--- config.mk ---
export PLATFORM = ihp-sg13g2
export DESIGN_NAME = sorter_param
export DESIGN_NICKNAME = d
export VERILOG_FILES = /design/src/rtl/sorter_pkg.sv /design/src/rtl/sorter_cas.sv /design/src/rtl/sorter_param.sv
export SDC_FILE = /design/constraint.sdc
export NUM_CORES = 1
export LEC_CHECK = 0
export BUFFER_PORTS_ARGS = -buffer_cell sg13g2_buf_2
export CAP_MARGIN = 10
export CORE_MARGIN = 20
export CORE_UTILIZATION = 60
export CTS_BUF_LIST = sg13g2_buf_8
export DETAILED_ROUTE_END_ITERATION = 16
export MAX_ROUTING_LAYER = Metal4
export PLACE_DENSITY = 0.85
export RECOVER_POWER = 100
export SYNTH_ARGS = -nofsm -noshare
export SYNTH_HDL_FRONTEND = slang
export SYNTH_SLANG_ARGS = --single-unit
--- constraint.sdc ---
create_clock -name clk -period 3.3 [get_ports clk]
set_input_delay 0.99 -clock clk [delete_from_list [all_inputs] [get_ports clk]]
set_output_delay 0.99 -clock clk [all_outputs]
set_load 0.01 [all_outputs]
--- src/rtl/sorter_pkg.sv ---
// Shared types and the compare-and-swap decision for the odd-even transposition sorter.
// Pure definitions; no timing or flow control of its own.
package sorter_pkg;

  typedef enum logic {
    IDLE = 1'b0,
    SORT = 1'b1
  } state_t;

  localparam logic EVEN = 1'b0;
  localparam logic ODD  = 1'b1;

  // Widest element the shared decision function handles; cells zero-extend into it.
  localparam int CMP_MAXW = 64;

  function automatic logic cmp_swap(input logic [CMP_MAXW-1:0] a,
                                    input logic [CMP_MAXW-1:0] b,
                                    input logic                desc);
    return desc ? (a < b) : (a > b);
  endfunction

endpackage

--- src/rtl/sorter_cas.sv ---
// One compare-and-swap cell: lo goes to the lower index, hi to the upper index.
// Purely combinational, zero latency, no flow control.
module sorter_cas
  import sorter_pkg::*;
#(
  parameter int W = 4
) (
  input  logic [W-1:0] a,
  input  logic [W-1:0] b,
  input  logic         desc,
  output logic [W-1:0] lo,
  output logic [W-1:0] hi,
  output logic         swapped
);

  assign swapped = cmp_swap(CMP_MAXW'(a), CMP_MAXW'(b), desc);
  assign lo      = swapped ? b : a;
  assign hi      = swapped ? a : b;

endmodule

--- src/rtl/sorter_param.sv ---
// In-place odd-even transposition sorter, one phase per clock (per step pulse with SORT_STEP_EN);
// done after 2..N phase edges from the load edge, start is ignored while busy.
module sorter_param
  import sorter_pkg::*;
#(
  parameter int N  = 4,
  parameter int W  = 4,
  parameter int CW = $clog2(N+1)
) (
  input  logic          clk,
  input  logic          rst,
  input  logic          start,
  input  logic          desc,
  input  logic [N*W-1:0] din,
  output logic [N*W-1:0] dout,
  output logic          busy,
  output logic          done,
  output logic [CW-1:0] phases
`ifdef SORT_STEP_EN
  ,
  input  logic          step
`endif
);

  localparam int NE = N / 2;
  localparam int NO = (N - 1) / 2;

  state_t         state;
  logic           parity;
  logic           swap_prev;
  logic           desc_q;
  logic [N*W-1:0] even_nxt, odd_nxt, nxt;
  logic [N-1:0]   even_sw, odd_sw;
  logic           any_swap, phase_en, last;

  for (genvar p = 0; p < N; p++) begin : g_even
    if (p < NE) begin : g_cell
      sorter_cas #(.W(W)) u_cas (
        .a       (dout[2*p*W +: W]),
        .b       (dout[(2*p+1)*W +: W]),
        .desc    (desc_q),
        .lo      (even_nxt[2*p*W +: W]),
        .hi      (even_nxt[(2*p+1)*W +: W]),
        .swapped (even_sw[p])
      );
    end else begin : g_none
      assign even_sw[p] = 1'b0;
    end
  end

  if (N % 2 == 1) begin : g_even_tail
    assign even_nxt[(N-1)*W +: W] = dout[(N-1)*W +: W];
  end

  for (genvar p = 0; p < N; p++) begin : g_odd
    if (p < NO) begin : g_cell
      sorter_cas #(.W(W)) u_cas (
        .a       (dout[(2*p+1)*W +: W]),
        .b       (dout[(2*p+2)*W +: W]),
        .desc    (desc_q),
        .lo      (odd_nxt[(2*p+1)*W +: W]),
        .hi      (odd_nxt[(2*p+2)*W +: W]),
        .swapped (odd_sw[p])
      );
    end else begin : g_none
      assign odd_sw[p] = 1'b0;
    end
  end

  // Element 0 never pairs in an odd phase; the top element only when N is even.
  assign odd_nxt[W-1:0] = dout[W-1:0];
  if (N % 2 == 0) begin : g_odd_tail
    assign odd_nxt[(N-1)*W +: W] = dout[(N-1)*W +: W];
  end

  assign nxt      = (parity == EVEN) ? even_nxt : odd_nxt;
  assign any_swap = (parity == EVEN) ? |even_sw : |odd_sw;

  // Two consecutive swap-free phases prove the data sorted; N phases always suffice.
  assign last = (phases == CW'(N-1)) || (!any_swap && !swap_prev);

`ifdef SORT_STEP_EN
  assign phase_en = step;
`else
  assign phase_en = 1'b1;
`endif

  always_ff @(posedge clk or posedge rst) begin
    if (rst) begin
      state     <= IDLE;
      dout      <= '0;
      busy      <= 1'b0;
      done      <= 1'b0;
      phases    <= '0;
      desc_q    <= 1'b0;
      parity    <= EVEN;
      swap_prev <= 1'b0;
    end else begin
      case (state)
        IDLE: begin
          if (start) begin
            dout      <= din;
            desc_q    <= desc;
            phases    <= '0;
            parity    <= EVEN;
            swap_prev <= 1'b1;
            done      <= 1'b0;
            busy      <= 1'b1;
            state     <= SORT;
          end
        end
        SORT: begin
          if (phase_en) begin
            dout      <= nxt;
            phases    <= phases + CW'(1);
            parity    <= ~parity;
            swap_prev <= any_swap;
            if (last) begin
              state <= IDLE;
              busy  <= 1'b0;
              done  <= 1'b1;
            end
          end
        end
        default: state <= IDLE;
      endcase
    end
  end

endmodule

==> impl_metrics.toml <==
[final_layout]
register_area_um2 = 1220
final_util_pct = 72.8
multi_input_area_um2 = 1710
fin_nets = 268
diodes = 0
drive_gt1_share_pct = 10.0
finish.instance_area_um2 = 3570
fin_cells = 249
syn_to_final_growth_pct = 14.0
nFillCells = 236

[detailed_routing]
first_pass_iters = 4
detail_route.vias_per_cell = 6.29
drc = 0
first_iter_violations = 92
dr.max_layer_used = "Metal4"
routedWlPerCell_um = 26.6
antenna_left = 0
wl_metal2_um = 3740
vias = 1567
totalWireLength_um = 6630
wl_metal3_um = 2640
wl_metal4_um = 253

[sta]
drv_fanout = 0
tightest_slew_ns = 0.315
hold_violations = 0
finalMaxSlewViolations = 0
fin_tns_setup_ns = 0
fin_crit_sh_pct = 53.3
hold_ws_ns = 0.319
slew_headroom_pct = 87.4
grt_setup_unrepaired = "false"
worst_slack_ns = 1.54
clock_skew_ns = 0.00258
setup_viol = 0
fmax_ghz = 0.569
fin_crit_ns = 1.76

[cts]
cts_root_buf = "buf_8"
postCtsSetupBuffers = 0
insertion_delay_ns = 0.15
cts_buffer_depth = 2
hold_buffers = 0
path_clk_slew_ns = 0.03
ctsResizeCount = 0
cts_tree = "done"
clkSinkCount = 25
cts_made_buffers = 5
htreeDepth = 2

[power_and_ir_drop]
switching_power_mw = 0.676
powerDensity_nw_per_um2 = 539
p_clk_share_pct = 9.9
p_int_mw = 1.24
p_sw_share_pct = 35.2
ir_drop_uv = 3860
p_seq_share_pct = 38.6
power_frac_comb_pct = 51.5
p_leak_nw = 103
power.total_mw = 1.92

[global_routing]
grt_pass1_vias = 1585
grt_antenna_before_repair = 0
grt_max_degree = 9
grt_pass1_wl_um = 10500
track_usage_pct = 10.9
grt-ovfl-total = 0

[floorplan]
io_pins = 41
taps = 0
die_height_um = 112
core_area_um2 = 4900
start_util_pct = 63.9
dieArea_um2 = 12600
die_w_um = 112
rows = 18

[place]
pre_cts_slack_ns = 1.47
place.gp.congestion = 0.587
place_area_um2 = 3490
io_buffers = 40
dpl.hpwl_um = 5280
post-place-cells = 241

[worst_setup_path]
crit_type = "reg2reg"
path_max_fanout = 8
cp_data_required_time_ns = 3.33
crit_path_end_kind = "flip-flop"
cp.arrival_ns = 1.78
start_kind = "flip-flop"

[synth]
syn-num-nets = 213
ys_seq_elements = 25
netlist_instances = 193
yosysSeqAreaShare_pct = 39.2
synth_cell_types = 31
synthFlopType = "dfrbpq_1"
synth.avg_cell_area_um2 = 16.2
syn_area_um2 = 3130
yosys_warnings = 1

[run]
drv_cap = 0

[worst_hold_path]
hold_path_class = "reg2reg"

[run_status]
outcome = "finished, final reports clean"
-- final cells by class --
cell class	instances	share of cell area, %
Clock buffer	5	3.31
Clock inverter	3	0.458
Inverter	10	1.68
Multi-Input combinational cell	150	47.9
Sequential cell	25	34.4
Timing Repair Buffer	56	12.3
-- metal layers --
layer,GRT usage (%),vias to the layer above
Metal5,-,-
Metal1,-,804
Metal4,0.233,0
Metal3,10.4,54
Metal2,22.1,709
-- placed cells by master, fill, tap and decap left out --
cell type	netlist	routed
buf_1	5	38
mux2_1	27	27
dfrbpq_1	25	25
a21oi_1	20	21
buf_2	0	18
nor2b_1	16	16
nor2_1	13	13
inv_1	9	12
o21ai_1	12	12
nand2_1	11	11
a21o_1	10	10
nand2b_1	8	8
nand3_1	5	5
buf_8	1	5
and2_1	4	4
xor2_1	4	4
xnor2_1	4	4
a221oi_1	3	3
nor4_1	1	2
a22oi_1	2	2
nor3_1	2	2
inv_4	1	1
or4_1	1	1
nor2_2	1	1
or2_1	1	1
nand3b_1	1	1
nand4_1	1	1
mux4_1	1	1
-- cell families (layout without fill, tap and decap cells) --
family          Yosys count  after routing  synth area share [%]
mux                      28             28                  16.9
compound gates           48             48                  15.9
xor+xnor                  8              8                  3.71
flops                    25             25                  39.2
buf+inv                  18             74                  5.74
simple gates             66             66                  18.6
-- power groups by stage --
stage               Clock, mW  Sequential [mW]  Combinational, mW
finish                  0.191            0.741              0.988
global route            0.205            0.756               1.08
floorplan                   0            0.739              0.763
detailed placement          0            0.744               1.01
global placement            0            0.735              0.963
CTS                     0.193            0.741               1.01
-- critical path: stages (launching register included) --
cell and delay [ns]:
dfrbpq_1 0.17, buf_1 0.14, nor2b_1 0.12, nor4_1 0.26, a221oi_1 0.17, mux2_1 0.22
o21ai_1 0.08, o21ai_1 0.25, mux2_1 0.22
-- Yosys cell counts, types with 5 or more instances --
cell / count / area share, %
nand2_1: 11 / 2.6
nor2_1: 13 / 3.0
dfrbpq_1: 25 / 39
buf_1: 5 / 1.2
o21ai_1: 12 / 3.5
a21o_1: 10 / 4.1
nand3_1: 5 / 1.5
a21oi_1: 20 / 5.8
nor2b_1: 16 / 4.6
mux2_1: 27 / 16
inv_1: 9 / 1.6
nand2b_1: 8 / 2.3
-- state kept, by name, summed over array words and instances (netlist names) --
name and count:
busy 1, desc_q 1, done 1, dout 16, parity 1, phases 3
state 1, swap_prev 1
-- final timing paths --
check / slack [ns] / start / endpoint / depth (start not counted)
min in group asynchronous: 1.18 / rst / busy / 2
min reg2reg: 0.32 / done / done / 2
max: 1.54 / dout[11] / dout[9] / 8
max reg2reg: 1.54 / dout[11] / dout[9] / 8
min: 0.32 / done / done / 2
max in group asynchronous: 1.82 / rst / dout[15] / 3
(Power assumes the default switching activity.)
